==> config.mk <==
export PLATFORM = ihp-sg13g2
export DESIGN_NAME = ones_comp_checksum
export DESIGN_NICKNAME = d
export VERILOG_FILES = /design/src/rtl/ones_comp_checksum.sv
export SDC_FILE = /design/constraint.sdc
export NUM_CORES = 1
export LEC_CHECK = 0
export BUFFER_PORTS_ARGS = -buffer_cell sg13g2_buf_2
export CELL_PAD_IN_SITES_DETAIL_PLACEMENT = 1
export CELL_PAD_IN_SITES_GLOBAL_PLACEMENT = 1
export CORE_MARGIN = 20
export CORE_UTILIZATION = 45
export DETAILED_ROUTE_END_ITERATION = 6
export PLACE_DENSITY = 0.92
export RECOVER_POWER = 100
export SLEW_MARGIN = 20
export SYNTH_ARGS = -nofsm -noshare
export SYNTH_HDL_FRONTEND = slang
export SYNTH_SLANG_ARGS = --single-unit
==> constraint.sdc <==
create_clock -name clk -period 3 [get_ports clk]
set_clock_uncertainty 0.2 [all_clocks]
set_input_delay 0.45 -clock clk [delete_from_list [all_inputs] [get_ports clk]]
set_output_delay 0.45 -clock clk [all_outputs]
set_load 0.02 [all_outputs]
==> src/rtl/ones_comp_checksum.sv <==
// ones_comp_checksum: streaming ones'-complement sum with end-around carry fold.
// Define CHECKSUM_INVERT_EN to emit the complemented (Internet-checksum style) result.
module ones_comp_checksum #(
    parameter int WIDTH = 16,
    parameter int CNT_W = 8
) (
    input  logic             clk,
    input  logic             reset,
    input  logic             start,
    input  logic             in_valid,
    output logic             in_ready,
    input  logic [WIDTH-1:0] data_in,
    input  logic             last,
    output logic [WIDTH-1:0] sum_out,
    output logic             sum_valid,
    output logic             busy,
    output logic [CNT_W-1:0] word_cnt,
    output logic             cnt_ovf
);
    typedef enum logic [1:0] {IDLE, ACCUM, FOLD, DONE} state_t;
    state_t state, state_nxt;
    logic [WIDTH-1:0] acc, opnd, result;
    logic c, xfer;
    logic [WIDTH:0] add_sum;
    assign xfer = in_valid && in_ready;
    // The same adder serves transfers (acc + word + c) and folds (acc + c).
    assign opnd = (state == ACCUM) ? data_in : '0;
    assign add_sum = {1'b0, acc} + {1'b0, opnd} + {{WIDTH{1'b0}}, c};
`ifdef CHECKSUM_INVERT_EN
    assign result = ~acc;
`else
    assign result = acc;
`endif
    always_comb begin
        state_nxt = state;
        in_ready = (state == ACCUM);
        busy = (state == ACCUM) || (state == FOLD);
        case (state)
            IDLE:    state_nxt = start ? ACCUM : IDLE;
            ACCUM:   state_nxt = (xfer && last) ? FOLD : ACCUM;
            FOLD:    state_nxt = add_sum[WIDTH] ? FOLD : DONE;
            default: state_nxt = IDLE;
        endcase
    end
    always_ff @(posedge clk) begin
        if (reset) begin
            state <= IDLE;
            acc <= '0;
            c <= 1'b0;
            sum_out <= '0;
            sum_valid <= 1'b0;
            word_cnt <= '0;
            cnt_ovf <= 1'b0;
        end else begin
            state <= state_nxt;
            sum_valid <= (state == DONE);
            if (state == IDLE && start) begin
                acc <= '0;
                c <= 1'b0;
                word_cnt <= '0;
                cnt_ovf <= 1'b0;
            end
            if (xfer || state == FOLD)
                {c, acc} <= add_sum;
            if (xfer) begin
                if (&word_cnt)
                    cnt_ovf <= 1'b1;
                else
                    word_cnt <= word_cnt + 1'b1;
            end
            if (state == DONE)
                sum_out <= result;
        end
    end
endmodule

==> ihp-sg13g2_excerpts/config.mk <==
# Excerpt of ihp-sg13g2/config.mk
# A value set with ?= is a default, which the design's own settings replace.
export DONT_USE_CELLS += \
sg13g2_lgcp_1 \
sg13g2_sighold \
sg13g2_slgcp_1 \
sg13g2_dfrbp_2
export IO_PLACER_V ?= Metal2
export IO_PLACER_H ?= Metal3
export MIN_ROUTING_LAYER    ?= Metal2
export MAX_ROUTING_LAYER    ?= Metal5
==> ihp-sg13g2_excerpts/tech.lef <==
# Excerpt of ihp-sg13g2/lef/sg13g2_tech.lef
LAYER Metal2
  TYPE ROUTING ;
  DIRECTION VERTICAL ;
  PITCH 0.48 ;
  WIDTH 0.20 ;
END Metal2
LAYER Metal3
  TYPE ROUTING ;
  DIRECTION HORIZONTAL ;
  PITCH 0.42 ;
  WIDTH 0.20 ;
END Metal3
LAYER Metal4
  TYPE ROUTING ;
  DIRECTION VERTICAL ;
  PITCH 0.48 ;
  WIDTH 0.20 ;
END Metal4
LAYER Metal5
  TYPE ROUTING ;
  DIRECTION HORIZONTAL ;
  PITCH 0.42 ;
  WIDTH 0.20 ;
END Metal5
# Excerpt of ihp-sg13g2/lef/sg13g2_stdcell.lef
SITE CoreSite
  CLASS CORE ;
  SIZE 0.48 BY 3.78 ;
END CoreSite
==> ihp-sg13g2_excerpts/setRC.tcl <==
# Excerpt of ihp-sg13g2/setRC.tcl
# kohm/um and pF/um, for estimates until the routed wires are extracted.
set_layer_rc -layer Metal2 -resistance 2.53519E-03 -capacitance 1.69121E-04
set_layer_rc -layer Metal3 -resistance 1.54329E-03 -capacitance 1.82832E-04
set_layer_rc -layer Metal4 -resistance 6.31424E-04 -capacitance 1.66454E-04
set_layer_rc -layer Metal5 -resistance 6.84051E-04 -capacitance 8.57431E-05
set_wire_rc -signal -resistance 2.07259E-03 -capacitance 1.73072E-04
set_wire_rc -clock -resistance 2.48603E-03 -capacitance 1.44812E-04
==> ihp-sg13g2_excerpts/cells.lib <==
/* Excerpt of the cell library that the flow read, with its values unchanged. Cells: for some kinds
   of gate, the type with the most total area after synthesis (run 1). It also covers part of the
   worst setup path after synthesis (run 1). Some of that path's arcs have their delay table, with
   only the index points near the path's slews and loads. Where several tables fit an arc's edges,
   the slowest sets its delay; tables that set no delay on this path are left out. The other tables
   are samples, cut to their first index points. Everything else is left out. */
/* ihp-sg13g2/lib/sg13g2_stdcell_typ_1p20V_25C.lib */
library (sg13g2_stdcell_typ_1p20V_25C) {
  delay_model : table_lookup;
  capacitive_load_unit (1,pf);
  leakage_power_unit : "1pW";
  time_unit : "1ns";
  voltage_unit : "1V";
  nom_temperature : 25;
  nom_voltage : 1.2;
  operating_conditions (sg13g2_stdcell_typ_1p20V_25C) {
    process : 1;
    temperature : 25;
    voltage : 1.2;
  }
  power_lut_template (POWER_7x7ds1) {
    variable_1 : input_transition_time;
    variable_2 : total_output_net_capacitance;
  }
  lu_table_template (TIMING_DELAY_7x7ds1) {
    variable_1 : input_net_transition;
    variable_2 : total_output_net_capacitance;
  }
  power_lut_template (passive_POWER_7x1ds1) {
    variable_1 : input_transition_time;
  }
  cell (sg13g2_a221oi_1) {
    area : 14.5152;
    pin (Y) {
      direction : "output";
      function : "!((A1*A2)+(B1*B2)+C1)";
      timing () {
        related_pin : "A1";
        timing_sense : negative_unate;
        timing_type : combinational;
        when : "(A2 * B1 * !B2 * !C1)";
        cell_rise (TIMING_DELAY_7x7ds1) {
          index_1 ("0.0966, 0.174, 0.3294");
          index_2 ("0.001, 0.0234");
          values ( \
            "0.135137, 0.3378", \
            "0.154811, 0.360753", \
            "0.183059, 0.401952" \
          );
        }
      }
    }
    pin (A1) {
      direction : "input";
      capacitance : 0.00296655;
    }
    pin (A2) {
      direction : "input";
      capacitance : 0.00300247;
    }
    pin (B1) {
      direction : "input";
      capacitance : 0.00292453;
    }
    pin (B2) {
      direction : "input";
      capacitance : 0.00302059;
    }
    pin (C1) {
      direction : "input";
      capacitance : 0.0028559;
    }
  }
  cell (sg13g2_a22oi_1) {
    area : 10.8486;
    cell_leakage_power : 138.865;
    pin (Y) {
      direction : "output";
      function : "!((A1*A2)+(B1*B2))";
    }
    pin (A1) {
      direction : "input";
      capacitance : 0.00310361;
    }
    pin (A2) {
      direction : "input";
      capacitance : 0.00309569;
    }
    pin (B1) {
      direction : "input";
      capacitance : 0.00303787;
    }
    pin (B2) {
      direction : "input";
      capacitance : 0.00301539;
    }
  }
  cell (sg13g2_dfrbpq_1) {
    area : 48.9888;
    cell_leakage_power : 510.516;
    pin (Q) {
      direction : "output";
      function : "IQ";
    }
    pin (CLK) {
      direction : "input";
      capacitance : 0.00276968;
      internal_power () {
        rise_power (passive_POWER_7x1ds1) {
          index_1 ("0.0186, 0.0966, 0.174");
          values ( \
            "0.0110468, 0.0106605, 0.0106869" \
          );
        }
      }
    }
    pin (D) {
      direction : "input";
      capacitance : 0.00141962;
    }
    pin (RESET_B) {
      direction : "input";
      capacitance : 0.00508666;
    }
    ff (IQ,IQN) {
      clear : "RESET_B'";
      clocked_on : "CLK";
      next_state : "D";
    }
  }
  cell (sg13g2_mux2_1) {
    area : 18.144;
    pin (X) {
      direction : "output";
      function : "(!S*A0)+(S*A1)";
      timing () {
        related_pin : "S";
        timing_sense : negative_unate;
        timing_type : combinational;
        when : "(A0 * !A1)";
        cell_rise (TIMING_DELAY_7x7ds1) {
          index_1 ("0.0186, 0.0966, 0.174");
          index_2 ("0.001, 0.0234");
          values ( \
            "0.115562, 0.184804", \
            "0.148863, 0.218209", \
            "0.169573, 0.238893" \
          );
        }
      }
    }
    pin (A0) {
      direction : "input";
      capacitance : 0.00278055;
    }
    pin (A1) {
      direction : "input";
      capacitance : 0.00288461;
    }
    pin (S) {
      direction : "input";
      capacitance : 0.00505031;
    }
  }
  cell (sg13g2_nand2_1) {
    area : 7.2576;
    cell_leakage_power : 81.2456;
    pin (Y) {
      direction : "output";
      function : "!(A*B)";
    }
    pin (A) {
      direction : "input";
      capacitance : 0.00288593;
    }
    pin (B) {
      direction : "input";
      capacitance : 0.00297812;
    }
  }
  cell (sg13g2_nand4_1) {
    area : 10.8864;
    pin (Y) {
      direction : "output";
      function : "!(A*B*C*D)";
      timing () {
        related_pin : "C";
        timing_sense : negative_unate;
        timing_type : combinational;
        cell_fall (TIMING_DELAY_7x7ds1) {
          index_1 ("0.0186, 0.0966, 0.174");
          index_2 ("0.001, 0.0234");
          values ( \
            "0.0791897, 0.257114", \
            "0.10484, 0.287102", \
            "0.122763, 0.31317" \
          );
        }
      }
    }
    pin (A) {
      direction : "input";
      capacitance : 0.00287103;
    }
    pin (B) {
      direction : "input";
      capacitance : 0.00301034;
    }
    pin (C) {
      direction : "input";
      capacitance : 0.00302907;
    }
    pin (D) {
      direction : "input";
      capacitance : 0.00299934;
    }
  }
  cell (sg13g2_nor2_1) {
    area : 7.2576;
    cell_leakage_power : 82.9235;
    pin (Y) {
      direction : "output";
      function : "!(A+B)";
    }
    pin (A) {
      direction : "input";
      capacitance : 0.00304068;
    }
    pin (B) {
      direction : "input";
      capacitance : 0.00291906;
    }
  }
  cell (sg13g2_nor2b_1) {
    area : 9.072;
    pin (Y) {
      direction : "output";
      function : "!(A+!B_N)";
      timing () {
        related_pin : "B_N";
        timing_sense : positive_unate;
        timing_type : combinational;
        cell_rise (TIMING_DELAY_7x7ds1) {
          index_1 ("0.0966, 0.174, 0.3294");
          index_2 ("0.001, 0.0234");
          values ( \
            "0.105429, 0.236985", \
            "0.126989, 0.258726", \
            "0.15766, 0.290193" \
          );
        }
      }
    }
    pin (A) {
      direction : "input";
      capacitance : 0.00292348;
    }
    pin (B_N) {
      direction : "input";
      capacitance : 0.00226593;
    }
  }
  cell (sg13g2_o21ai_1) {
    area : 9.072;
    cell_leakage_power : 126.64;
    pin (Y) {
      direction : "output";
      function : "!((A1+A2)*B1)";
      internal_power () {
        related_pin : "B1";
        rise_power (POWER_7x7ds1) {
          index_1 ("0.0186, 0.0966, 0.174");
          index_2 ("0.001, 0.0234");
          values ( \
            "0.00172614, 0.00224959", \
            "0.00156982, 0.00200902", \
            "0.00172095, 0.00186158" \
          );
        }
      }
    }
    pin (A1) {
      direction : "input";
      capacitance : 0.00337155;
    }
    pin (A2) {
      direction : "input";
      capacitance : 0.0033406;
    }
    pin (B1) {
      direction : "input";
      capacitance : 0.00320963;
    }
  }
}
# The excerpt's cells in the synthesized netlist (run 1)
# synth_cells_by_type
cell_type,count,area_um2
dfrbpq_1,45,2204.5
o21ai_1,55,499.0
a22oi_1,42,455.6
nor2_1,52,377.4
nand2_1,48,348.4
a221oi_1,8,116.1
mux2_1,5,90.7
nor2b_1,10,90.7
nand4_1,4,43.5
types not in the excerpt (22),206,1908.7
total,475,6134.7

# Slew, load and delay along the worst setup path after synthesis (run 1)
# OpenSTA, ideal clock, no wires.
# synth_path_start
path_kind,input -> register
input_arrival_ns,0.4500
# synth_arcs
cell_type,arc,edge_in_out,input_transition_ns,fanout,output_load_pF,cell_delay_ns,t_out_ns
buf_1,A->X,rise->rise,0.0000,10,0.0306,0.1275,0.5775
nor2b_1,B_N->Y,rise->rise,0.1328,1,0.0031,0.1277,0.7052
a22oi_1,A1->Y,rise->fall,0.0590,1,0.0032,0.0705,0.7758
o21ai_1,A2->Y,fall->rise,0.0518,2,0.0054,0.1028,0.8786
and3_1,A->X,rise->rise,0.0940,3,0.0090,0.1477,1.0263
a22oi_1,A1->Y,rise->fall,0.0559,1,0.0036,0.0710,1.0973
buf_4,A->X,fall->fall,0.0692,6,0.0211,0.1008,1.1980
o21ai_1,A1->Y,fall->rise,0.0326,2,0.0060,0.1071,1.3051
a22oi_1,A2->Y,rise->fall,0.0982,4,0.0110,0.1247,1.4298
a221oi_1,A1->Y,fall->rise,0.0984,1,0.0031,0.1549,1.5847
nand4_1,C->Y,rise->fall,0.1096,1,0.0050,0.1407,1.7254
mux2_1,S->X,fall->rise,0.0983,1,0.0058,0.1640,1.8894
a21oi_2,A1->Y,rise->fall,0.0428,1,0.0014,0.0456,1.9351
# synth_path_end
arrival_time_ns,1.9351
required_ns,2.6746
setup_slack_ns,0.7395

==> out/qor_table.md, run 1 <==
| Step | Metric | Reported |
|---|---|---|
| outcome | Outcome | finished clean |
| detailed routing | Routed wirelength normalized by instance count | 24.6 um |
| finish | Commonest cells after routing, fill and taps aside | sg13g2_buf_1 (65), sg13g2_o21ai_1 (55), sg13g2_nor2_1 (52) |
| placed design | Minimum setup slack after placement | 0.368 ns |
| timing | Slew @ Worst Pin | 0.385 ns |
| cts | CTS buffer count | 9 |
| synth | Yosys synthesis warning count | 1 |
| global route | Total routing resource utilization after global routing | 7.89% |
| global route | Overflow left after global routing | 0 |
| critical path | Critical path buffers and inverters | 1 |
| floorplan | Count of standard-cell rows | 30 |
| timing | Final critical delay including setup and external delays | 2.64 ns |
| cts | Hold buffer count at CTS | 0 |
| critical path | Worst R2R Setup Slack | 0.36 ns |
| cts | TritonCTS clock tree | done |
| worst hold path | Class of the most critical hold timing path | flop to flop |
| timing | PnR worst setup slack | 0.359 ns |
| critical path | Critical path required time | 2.90 ns |
| cts | Clock latency reported for the late side of the worst-skew pair | 0.24 ns |
| critical path | Slowest library cell on the worst path | sg13g2_nand4_1 |
| finish | Fill count | 1022 |
| pwr | Worst IR Drop VDD | 2140 uV |
| critical path | Family of cells with the greatest summed delay on the critical path | compound AO/OA/AOI/OAI gates |
| floorplan | Die Y-Extent | 157 um |
| synth | Synthesized cell area | 6140 um^2 |
| global route | Number of global-route vias before repair | 3510 |
| critical path | Max FO, Critical Path | 7 |
| finish | Area growth from synthesis to layout | 11.5% |
| cts | TritonCTS Sinks | 45 |
| critical path | Launching element type of the critical path | flop |
| finish | # nets final | 591 |
| cts | Post CTS Setup Buffer Count | 0 |
| critical path | Category of the worst setup path capture point | flop |
| timing | Final max-slew violation count | 0 |
| detailed routing | Drc violations | 0 |
| timing | Number of max-fanout violations in the final report | 0 |
| finish | Multi-input combinational cell area | 3340 um^2 |
| synth | Synthesized area per cell | 12.9 um^2 |
| global route | Pin count of the biggest net entering global routing | 9 |
| timing | Setup repair after global routing missed its margin | no |
| placed design | Routability cong. | 0.494 |
| pwr | Power density over the cells | 184 nW/um^2 |
| placed design | Port Buffer Count | 48 |
| timing | Post-route setup TNS | 0 ns |
| cts | Clk pin slew, worst setup/hold paths | 0.05 ns |
| critical path | Logic depth of the worst register-to-register path | 12 |
| detailed routing | WL final | 14100 um |
| timing | Fmax | 0.379 GHz |
| cts | Maximum clock path buffer count | 2 |
| timing | Crit share post-route | 88.0% |
| cts | PostCTS Resize Cnt | 0 |
| run | Total of max-cap violations | 0 |
| critical path | Critical path start-end classification | flop to flop |
| finish | Most common library cell in the layout ignoring fill and taps | sg13g2_buf_1 |
| critical path | Largest stage delay on the critical path | 0.34 ns |
| finish | Register Area | 2200 um^2 |
| critical path | Chain of cells forming the critical path | nand2b_1, buf_1, o21ai_1, o21ai_1, a21oi_1, a221oi_1, or3_1, nand4_1, a21o_1, nand3_1, mux2_1, a21oi_1 |
| floorplan | Number of primary I/O pins | 49 |
| critical path | Data arrival at the endpoint of the critical path | 2.54 ns |
| detailed routing | Post-DR vias/cell | 6.06 |
| placed design | HPWL after detailed placement | 11300 um |
| pwr | Static leakage | 351 nW |
| synth | Number of standard cells after synthesis | 475 |
| detailed routing | Number of DRC markers after the initial detailed-route iteration | 246 |
| floorplan | Total Die Area | 24600 um^2 |
| floorplan | Starting density of the core | 46.6% |
| global route | Initial antenna violation count | 0 |
| timing | Max-Slew Margin vs Limit | 84.7% |
| timing | Final-report hold violation count | 0 |
| detailed routing | Final ANT Viol Nets | 0 |
| synth | Proportion of synthesized chip area in sequential cells | 35.9% |
| finish | Count of non-filler cells in the finished layout | 571 |
| cts | Clock root cell | sg13g2_buf_4 |
| finish | Final core occ | 51.9% |
| finish | Layout cell share with drive strength beyond 1 | 5.25% |
| floorplan | Tapcells | 0 |
| floorplan | X dimension of the die | 157 um |
| synth | Flip-flop and latch count after synthesis | 45 |
| cts | Number of H-tree levels | 3 |
| synth | Synth cell types | 31 |
| timing | Final number of setup-violating endpoints | 0 |
| global route | Wire length of the first global-routing pass | 22100 um |
| timing | Worst hold margin | 0.107 ns |
| worst hold path | Worst Hold Depth | 2 |
| detailed routing | 1st-pass router iterations | 4 |
| critical path | Crit path depth | 12 |
| placed design | Post-placement cell count | 559 |
| detailed routing | Via count | 3458 |
| floorplan | Core area | 13200 um^2 |
| finish | Final antenna diode count | 0 |
[per-layer routing]
layer | global-route usage (%) | vias up | wire length, um
Metal2 | 21.5 | 1580 | 7890
Metal5 | 0 | - | 0
Metal3 | 11.2 | 73 | 5740
Metal4 | 0.114 | 0 | 438
Metal1 | - | 1805 | -
[worst reg2reg max path, stage by stage, from the launching register on]
cell,delay (ns)
sg13g2_dfrbpq_1,0.20
sg13g2_nand2b_1,0.12
sg13g2_buf_1,0.19
sg13g2_o21ai_1,0.12
sg13g2_o21ai_1,0.21
sg13g2_a21oi_1,0.25
sg13g2_a221oi_1,0.23
sg13g2_or3_1,0.15
sg13g2_nand4_1,0.34
sg13g2_a21o_1,0.20
sg13g2_nand3_1,0.06
sg13g2_mux2_1,0.16
sg13g2_a21oi_1,0.07
[final cells by class]
| class | instances | share of cell area (%) |
|---|---|---|
| Clock buffer | 9 | 1.91 |
| Clock inverter | 3 | 0.239 |
| Inverter | 32 | 2.63 |
| Multi-Input combinational cell | 353 | 48.8 |
| Sequential cell | 45 | 32.2 |
| Tie cell | 45 | 4.77 |
| Timing Repair Buffer | 84 | 9.42 |
[final timing paths]
kind / start / end
setup / recovery: state[1]$_SDFF_PP0_ / acc[15]$_SDFFE_PP0P_
hold / removal: cnt_ovf$_SDFF_PP0_ / cnt_ovf$_SDFF_PP0_
setup reg to reg: state[1]$_SDFF_PP0_ / acc[15]$_SDFFE_PP0P_
hold reg to reg: cnt_ovf$_SDFF_PP0_ / cnt_ovf$_SDFF_PP0_
[cell usage after synthesis, drive strengths merged]
master | n | share of area (%)
nand3 | 16 | 2.4
or2 | 7 | 1.0
dfrbpq | 45 | 36
a221oi | 8 | 1.9
nor2b | 10 | 1.5
mux2 | 5 | 1.5
o21ai | 55 | 8.1
nand4 | 4 | 0.71
nand2b | 14 | 2.2
buf | 44 | 6.4
nand3b | 4 | 0.83
nand2 | 48 | 5.7
and3 | 3 | 0.62
a21o | 10 | 2.1
xnor2 | 8 | 1.9
nor3 | 7 | 1.0
or3 | 5 | 1.0
a21oi | 37 | 5.6
a22oi | 42 | 7.4
xor2 | 2 | 0.47
and2 | 15 | 2.2
inv | 32 | 2.9
nor2 | 52 | 6.2
or4 | 1 | 0.24
tiehi | 1 | 0.12
[flip-flops by register name, indices dropped and copies added (netlist names)]
name / flops
c: 1
state: 2
acc: 16
sum_valid: 1
cnt_ovf: 1
sum_out: 16
word_cnt: 8
[cell families after synthesis]
| kind of cell | share of synthesized area, % |
|---|---|
| compound gates | 25.2 |
| xor+xnor | 2.37 |
| buf+inv | 9.38 |
| flops | 35.9 |
| mux | 1.48 |
| other cells | 0.118 |
| simple gates | 25.6 |
[power breakdown]
group	switching, mW	internal (mW)
Combinational	0.119	0.0606
Sequential	0.00554	0.819
Clock	0.139	0.113
Total	0.264	0.993
[through the flow]
step | power, mW | area, um^2
3_3_place_gp | 1.00 | 6760
5_1_grt | 1.31 | 6840
2_1_floorplan | 0.967 | 6460
6_report | 1.26 | 6840
4_1_cts | 1.26 | 6900
3_5_place_dp | 1.01 | 6760
Note: power is estimated with default switching activity, not from simulation.
==> inputs of run 2 (changes only) <==
--- a/config.mk
+++ b/config.mk
@@ -5,12 +5,12 @@
 export SDC_FILE = /design/constraint.sdc
 export NUM_CORES = 1
 export LEC_CHECK = 0
-export BUFFER_PORTS_ARGS = -buffer_cell sg13g2_buf_2
 export CELL_PAD_IN_SITES_DETAIL_PLACEMENT = 1
 export CELL_PAD_IN_SITES_GLOBAL_PLACEMENT = 1
 export CORE_MARGIN = 20
-export CORE_UTILIZATION = 45
+export CORE_UTILIZATION = 49
 export DETAILED_ROUTE_END_ITERATION = 6
+export DONT_BUFFER_PORTS = 1
 export PLACE_DENSITY = 0.92
 export RECOVER_POWER = 100
 export SLEW_MARGIN = 20
==> run 2 against run 1 <==
Net effect: first-iteration DRC count is 2.4% higher; global-route usage hardly changed; die area is 6.1% lower; sequential power hardly changed; maximum frequency is 1.0% higher; worst hold slack worse by 0.037 ns; cell count is 10% lower; count of clock-buffer cells in the layout stayed put; routed wire length is 5.4% lower; combinational power is 17% lower; sequential cell count stayed put; non-clock buffer count is 58 lower; largest power group unchanged.
==> out/qor_table.md, run 2 (synthesized netlist as in run 1, its figures left out) <==
| Step | Metric | Reported |
|---|---|---|
| critical path | Data arrival at the endpoint of the critical path | 2.52 ns |
| detailed routing | Via count | 3298 |
| cts | Number of H-tree levels | 3 |
| timing | Final number of setup-violating endpoints | 0 |
| detailed routing | Drc violations | 0 |
| detailed routing | Final ANT Viol Nets | 0 |
| critical path | Category of the worst setup path capture point | flop |
| finish | Final antenna diode count | 0 |
| timing | Slew @ Worst Pin | 0.389 ns |
| timing | Fmax | 0.383 GHz |
| finish | Multi-input combinational cell area | 3340 um^2 |
| detailed routing | Routed wirelength normalized by instance count | 25.9 um |
| cts | Hold buffer count at CTS | 0 |
| global route | Number of global-route vias before repair | 3237 |
| finish | Register Area | 2200 um^2 |
| timing | Final-report hold violation count | 0 |
| finish | Layout cell share with drive strength beyond 1 | 2.14% |
| pwr | Total chip power | 1.23 mW |
| worst hold path | Class of the most critical hold timing path | input port to flop |
| placed design | HPWL after detailed placement | 10400 um |
| detailed routing | Number of DRC markers after the initial detailed-route iteration | 252 |
| detailed routing | Total Metal4 wirelength after detailed routing | 675 um |
| global route | Initial antenna violation count | 0 |
| cts | PostCTS Resize Cnt | 0 |
| floorplan | Tapcells | 0 |
| timing | Setup repair after global routing missed its margin | no |
| cts | Clk pin slew, worst setup/hold paths | 0.05 ns |
| finish | Registers with the highest flip-flop counts | acc: 16 flops, sum_out: 16 flops, word_cnt: 8 flops |
| timing | Max-Slew Margin vs Limit | 84.5% |
| cts | Post CTS Setup Buffer Count | 0 |
| detailed routing | 1st-pass router iterations | 4 |
| floorplan | X dimension of the die | 152 um |
| pwr | Power density over the cells | 192 nW/um^2 |
| floorplan | Core area | 11800 um^2 |
| critical path | Max FO, Critical Path | 8 |
| floorplan | Number of primary I/O pins | 49 |
| finish | # nets final | 533 |
| detailed routing | Amount of wire on Metal3 after detailed routing | 5620 um |
| detailed routing | WL final | 13300 um |
| floorplan | Count of standard-cell rows | 28 |
| global route | Total routing resource utilization after global routing | 7.91% |
| run | Total of max-cap violations | 0 |
| critical path | Largest stage delay on the critical path | 0.27 ns |
| timing | Post-route setup TNS | 0 ns |
| detailed routing | Post-DR vias/cell | 6.43 |
| timing | Crit share post-route | 87.1% |
| cts | Maximum clock path buffer count | 2 |
| outcome | Outcome | finished clean |
| critical path | Chain of cells forming the critical path | nand2b_1, inv_4, buf_1, a21oi_1, or3_1, a21oi_1, a22oi_1, o21ai_1, a22oi_1, a221oi_1, nand4_1, mux2_1, a21oi_2 |
| cts | Clock latency reported for the late side of the worst-skew pair | 0.24 ns |
| floorplan | Die Y-Extent | 152 um |
| cts | TritonCTS clock tree | done |
| finish | Commonest cells after routing, fill and taps aside | sg13g2_o21ai_1 (55), sg13g2_nor2_1 (52), sg13g2_nand2_1 (48) |
| timing | Final critical delay including setup and external delays | 2.61 ns |
| timing | Final max-slew violation count | 0 |
| placed design | Port Buffer Count | 0 |
| timing | Number of max-fanout violations in the final report | 0 |
| cts | TritonCTS Sinks | 45 |
| critical path | Critical path required time | 2.91 ns |
| floorplan | Total Die Area | 23100 um^2 |
| pwr | Worst IR Drop VDD | 3140 uV |
| global route | Wire length of the first global-routing pass | 21200 um |
| floorplan | Starting density of the core | 52.1% |
| critical path | Slowest library cell on the worst path | sg13g2_a22oi_1 |
| pwr | Static leakage | 299 nW |
| detailed routing | Metal2 wire length | 7010 um |
| global route | Overflow left after global routing | 0 |
| finish | Most common library cell in the layout ignoring fill and taps | sg13g2_o21ai_1 |
| placed design | Routability cong. | 0.501 |
| critical path | Launching element type of the critical path | flop |
| cts | Clock root cell | sg13g2_buf_4 |
| cts | CTS buffer count | 9 |
| finish | Area growth from synthesis to layout | 4.05% |
| global route | Pin count of the biggest net entering global routing | 31 |
| critical path | Critical path start-end classification | flop to flop |
| finish | Fill count | 894 |
==> run 2: cell count changes in the layout (fill, tap and decap cells not counted), sizes merged <==
cell | before | now
buf | 93 | 35
==> run 2: report_power, final <==
group	switching (mW)	internal, mW
Sequential	0.00618	0.819
Clock	0.138	0.113
Combinational	0.0993	0.0502
==> run 2: final timing paths <==
path | startpoint | end | slack, ns | cells past startpoint
worst min register to register | acc[14]$_SDFFE_PP0P_ | acc[14]$_SDFFE_PP0P_ | 0.13 | 2
worst min-delay path | reset | acc[5]$_SDFFE_PP0P_ | 0.07 | 1
worst max-delay path | state[1]$_SDFF_PP0_ | acc[11]$_SDFFE_PP0P_ | 0.39 | 13
worst max register to register | state[1]$_SDFF_PP0_ | acc[11]$_SDFFE_PP0P_ | 0.39 | 13
==> run 2: final cells by class <==
| class | instances | area share, % |
|---|---|---|
| Inverter | 32 | 2.81 |
| Sequential cell | 45 | 34.5 |
| Tie cell | 45 | 5.12 |
| Multi-Input combinational cell | 353 | 52.3 |
| Timing Repair Buffer | 26 | 2.96 |
| Clock inverter | 3 | 0.256 |
| Clock buffer | 9 | 2.05 |
==> run 2: worst max-delay path: cells and delay by family (launching register included) <==
family                 cells  cell delay [ns]
AOI/OAI and AO/OA          7             1.15
and+or+nand+nor            3             0.54
buffers and inverters      2             0.26
DFF                        1             0.19
muxes                      1             0.16
==> run 2: per-layer routing <==
layer / part of all wire (%) / track usage, %
Metal5: 0 / 0
Metal4: 5.1 / 0
Metal2: 53 / 21.4
Metal3: 42 / 11.5
==> run 2: per-stage QoR <==
stage | hold slack (ns) | utilization [%] | instance area [um^2] | worst slack, ns | cells
finish | 0.0701 | 54.2 | 6380 | 0.386 | 513
CTS | 0.0737 | 54.3 | 6400 | 0.535 | 513
floorplan | 0.0891 | - | 6460 | 0.739 | 519
global route | 0.0571 | 54.2 | 6380 | 0.218 | 513
global placement | 0.105 | 53.0 | 6250 | 0.684 | 501
detailed placement | 0.109 | 53.0 | 6250 | 0.554 | 501
==> inputs of run 3 (changes only) <==
--- a/config.mk
+++ b/config.mk
@@ -12,7 +12,6 @@
 export DETAILED_ROUTE_END_ITERATION = 6
 export DONT_BUFFER_PORTS = 1
 export PLACE_DENSITY = 0.92
-export RECOVER_POWER = 100
 export SLEW_MARGIN = 20
 export SYNTH_ARGS = -nofsm -noshare
 export SYNTH_HDL_FRONTEND = slang
==> run 3 against run 2 <==
Net effect: power about the same; clock power about the same; register-to-register slack better by 0.13 ns; critical path depth unchanged; worst setup slack better by 0.13 ns; non-clock buffer count unchanged; die area unchanged; sequential power about the same; critical path type unchanged; critical endpoint unchanged; largest cell class unchanged.
==> out/qor_table.md, run 3 (synthesized netlist as in run 1, its figures left out) <==
| Step | Metric | Reported |
|---|---|---|
| finish | Commonest cells after routing, fill and taps aside | sg13g2_o21ai_1 (55), sg13g2_nor2_1 (52), sg13g2_nand2_1 (48) |
| detailed routing | Via count | 3305 |
| placed design | Routability cong. | 0.501 |
| detailed routing | Final ANT Viol Nets | 0 |
| critical path | Endpoint of the worst setup timing path | acc[11]$_SDFFE_PP0P_ |
| detailed routing | WL final | 13300 um |
| pwr | Part of the power in combinational logic | 12.2% |
| pwr | Share of total power in sequential cells | 67.3% |
| critical path | Crit path depth | 13 |
| cts | TritonCTS clock tree | done |
| detailed routing | Number of DRC markers after the initial detailed-route iteration | 262 |
| timing | Post-route setup TNS | 0 ns |
| detailed routing | Drc violations | 0 |
| timing | Final-report hold violation count | 0 |
| global route | Overflow left after global routing | 0 |
| timing | Fmax | 0.403 GHz |
| run | Total of max-cap violations | 0 |
| finish | Layout cell share with drive strength beyond 1 | 2.53% |
| global route | Initial antenna violation count | 0 |
| outcome | Outcome | finished clean |
| global route | Pin count of the biggest net entering global routing | 31 |
| floorplan | Count of standard-cell rows | 28 |
| cts | Number of H-tree levels | 3 |
| cts | Hold buffer count at CTS | 0 |
| critical path | Critical path start-end classification | flop to flop |
| pwr | Worst IR Drop VDD | 3140 uV |
| timing | Max-Slew Margin vs Limit | 84.7% |
| detailed routing | Top metal layer carrying routed signals | Metal4 |
| cts | Post CTS Setup Buffer Count | 0 |
| critical path | Family of cells with the greatest summed delay on the critical path | compound AO/OA/AOI/OAI gates |
| detailed routing | Metal2 wire length | 7030 um |
| cts | CTS buffer count | 9 |
| floorplan | Die Y-Extent | 152 um |
| timing | Final number of setup-violating endpoints | 0 |
| pwr | Static leakage | 298 nW |
| critical path | Launching element type of the critical path | flop |
| floorplan | Starting density of the core | 52.1% |
| placed design | HPWL after detailed placement | 10400 um |
| critical path | Worst R2R Setup Slack | 0.52 ns |
| timing | Number of max-fanout violations in the final report | 0 |
| critical path | Critical path buffers and inverters | 2 |
| critical path | Worst r2r src | state[1]$_SDFF_PP0_ |
| pwr | Clock network fraction of total power | 20.5% |
| critical path | Chain of cells forming the critical path | nand2b_2, inv_4, buf_1, nand2_1, xnor2_1, and3_1, a22oi_1, o21ai_1, a22oi_1, a221oi_1, nand4_1, mux2_1, a21oi_2 |
| detailed routing | Routed wirelength normalized by instance count | 26.0 um |
| critical path | Capture instance of the worst register-to-register path | acc[11]$_SDFFE_PP0P_ |
| pwr | Internal | 983 uW |
| detailed routing | 1st-pass router iterations | 4 |
| placed design | Minimum setup slack after placement | 0.554 ns |
| finish | # nets final | 533 |
| global route | Wire length of the first global-routing pass | 21200 um |
| critical path | Logic depth of the worst register-to-register path | 13 |
| floorplan | Tapcells | 0 |
| finish | Most common library cell in the layout ignoring fill and taps | sg13g2_o21ai_1 |
| global route | Total routing resource utilization after global routing | 7.91% |
| cts | Clk pin slew, worst setup/hold paths | 0.05 ns |
| finish | Area growth from synthesis to layout | 4.23% |
| critical path | Largest stage delay on the critical path | 0.19 ns |
| finish | Final antenna diode count | 0 |
| worst hold path | Start point of the worst hold path | reset |
| floorplan | Total Die Area | 23100 um^2 |
| critical path | Slowest library cell on the worst path | sg13g2_dfrbpq_1 |
| pwr | Power density over the cells | 192 nW/um^2 |
| global route | Number of global-route vias before repair | 3237 |
| timing | Crit share post-route | 82.7% |
| pwr | P_sw | 244 uW |
| placed design | Port Buffer Count | 0 |
| timing | Slew @ Worst Pin | 0.383 ns |
| timing | PnR worst setup slack | 0.518 ns |
| timing | Final max-slew violation count | 0 |
| floorplan | X dimension of the die | 152 um |
| critical path | Category of the worst setup path capture point | flop |
| critical path | Max FO, Critical Path | 8 |
| cts | Clock root cell | sg13g2_buf_4 |
| detailed routing | Post-DR vias/cell | 6.44 |
| timing | Setup repair after global routing missed its margin | no |
| timing | Final critical delay including setup and external delays | 2.48 ns |
| finish | Registers with the highest flip-flop counts | acc: 16 flops, sum_out: 16 flops, word_cnt: 8 flops |
| detailed routing | Total Metal4 wirelength after detailed routing | 670 um |
| critical path | Most common cell type on the critical path | sg13g2_a22oi_1 |
| critical path | Crit. Startpoint | state[1]$_SDFF_PP0_ |
| floorplan | Number of primary I/O pins | 49 |
| worst hold path | Class of the most critical hold timing path | input port to flop |
| cts | Maximum clock path buffer count | 2 |
| cts | Clock latency reported for the late side of the worst-skew pair | 0.24 ns |
| floorplan | Core area | 11800 um^2 |
| pwr | Switching share of power | 19.9% |
| detailed routing | Amount of wire on Metal3 after detailed routing | 5620 um |
| critical path | Data arrival at the endpoint of the critical path | 2.39 ns |
| cts | PostCTS Resize Cnt | 0 |
| cts | TritonCTS Sinks | 45 |
| critical path | Critical path required time | 2.91 ns |
==> run 3: cell types whose count changed in the layout (fill, tap and decap cells not counted) <==
cell,previous run,this run
sg13g2_a21oi_2,1,2
sg13g2_nand2b_2,0,1
sg13g2_nand2b_1,14,13
sg13g2_a21oi_1,36,35
==> run 3: power by group through the flow <==
stage                     sequential (mW)  combinational [mW]  clock (mW)
final                               0.825               0.150       0.252
after global routing                0.825               0.167       0.280
after CTS                           0.825               0.148       0.260
after detailed placement            0.836               0.148           0
after global placement              0.836               0.141           0
after floorplan                     0.833               0.134           0
==> run 3: cell type report <==
| cell class | instances | area (um^2) |
|---|---|---|
| Clock buffer | 9 | 131 |
| Clock inverter | 3 | 16.3 |
| Fill cell | 892 | 5390 |
| Inverter | 32 | 180 |
| Multi-Input combinational cell | 353 | 3350 |
| Sequential cell | 45 | 2200 |
| Tie cell | 45 | 327 |
| Timing Repair Buffer | 26 | 189 |
==> run 3: worst reg2reg max path, stage delays in order (launching register included) <==
cell and delay [ns]:
sg13g2_dfrbpq_1 0.19, sg13g2_nand2b_2 0.17, sg13g2_inv_4 0.06, sg13g2_buf_1 0.17
sg13g2_nand2_1 0.17, sg13g2_xnor2_1 0.13, sg13g2_and3_1 0.18, sg13g2_a22oi_1 0.19
sg13g2_o21ai_1 0.19, sg13g2_a22oi_1 0.17, sg13g2_a221oi_1 0.18, sg13g2_nand4_1 0.15
sg13g2_mux2_1 0.16, sg13g2_a21oi_2 0.06
==> run 3: through the flow <==
| step | cells | hold slack (ns) | instance area [um^2] | total power, mW | utilization [%] |
|---|---|---|---|---|---|
| floorplan | 519 | 0.0891 | 6460 | 0.967 | - |
| global placement | 501 | 0.105 | 6250 | 0.977 | 53.0 |
| detailed placement | 501 | 0.109 | 6250 | 0.984 | 53.0 |
| CTS | 513 | 0.0737 | 6400 | 1.23 | 54.3 |
| global route | 513 | 0.0571 | 6400 | 1.27 | 54.3 |
| finish | 513 | 0.0663 | 6400 | 1.23 | 54.3 |
==> run 3: how the worst min path moves through the flow <==
stage                                          end  slack (ns)  depth (start not counted)
final                          acc[9]$_SDFFE_PP0P_        0.07                          1
after global routing           acc[2]$_SDFFE_PP0P_        0.06                          1
after CTS                           c$_SDFFE_PP0P_        0.07                          1
after detailed placement   sum_out[9]$_SDFFE_PP0P_        0.11                          2
after global placement        acc[14]$_SDFFE_PP0P_        0.11                          2
after floorplan           sum_out[10]$_SDFFE_PP0P_        0.09                          2
==> run 3: layer usage <==
layer	track usage, %	up-vias
Metal5	0	-
Metal4	0	0
Metal3	11.5	102
Metal2	21.4	1510
Metal1	-	1693
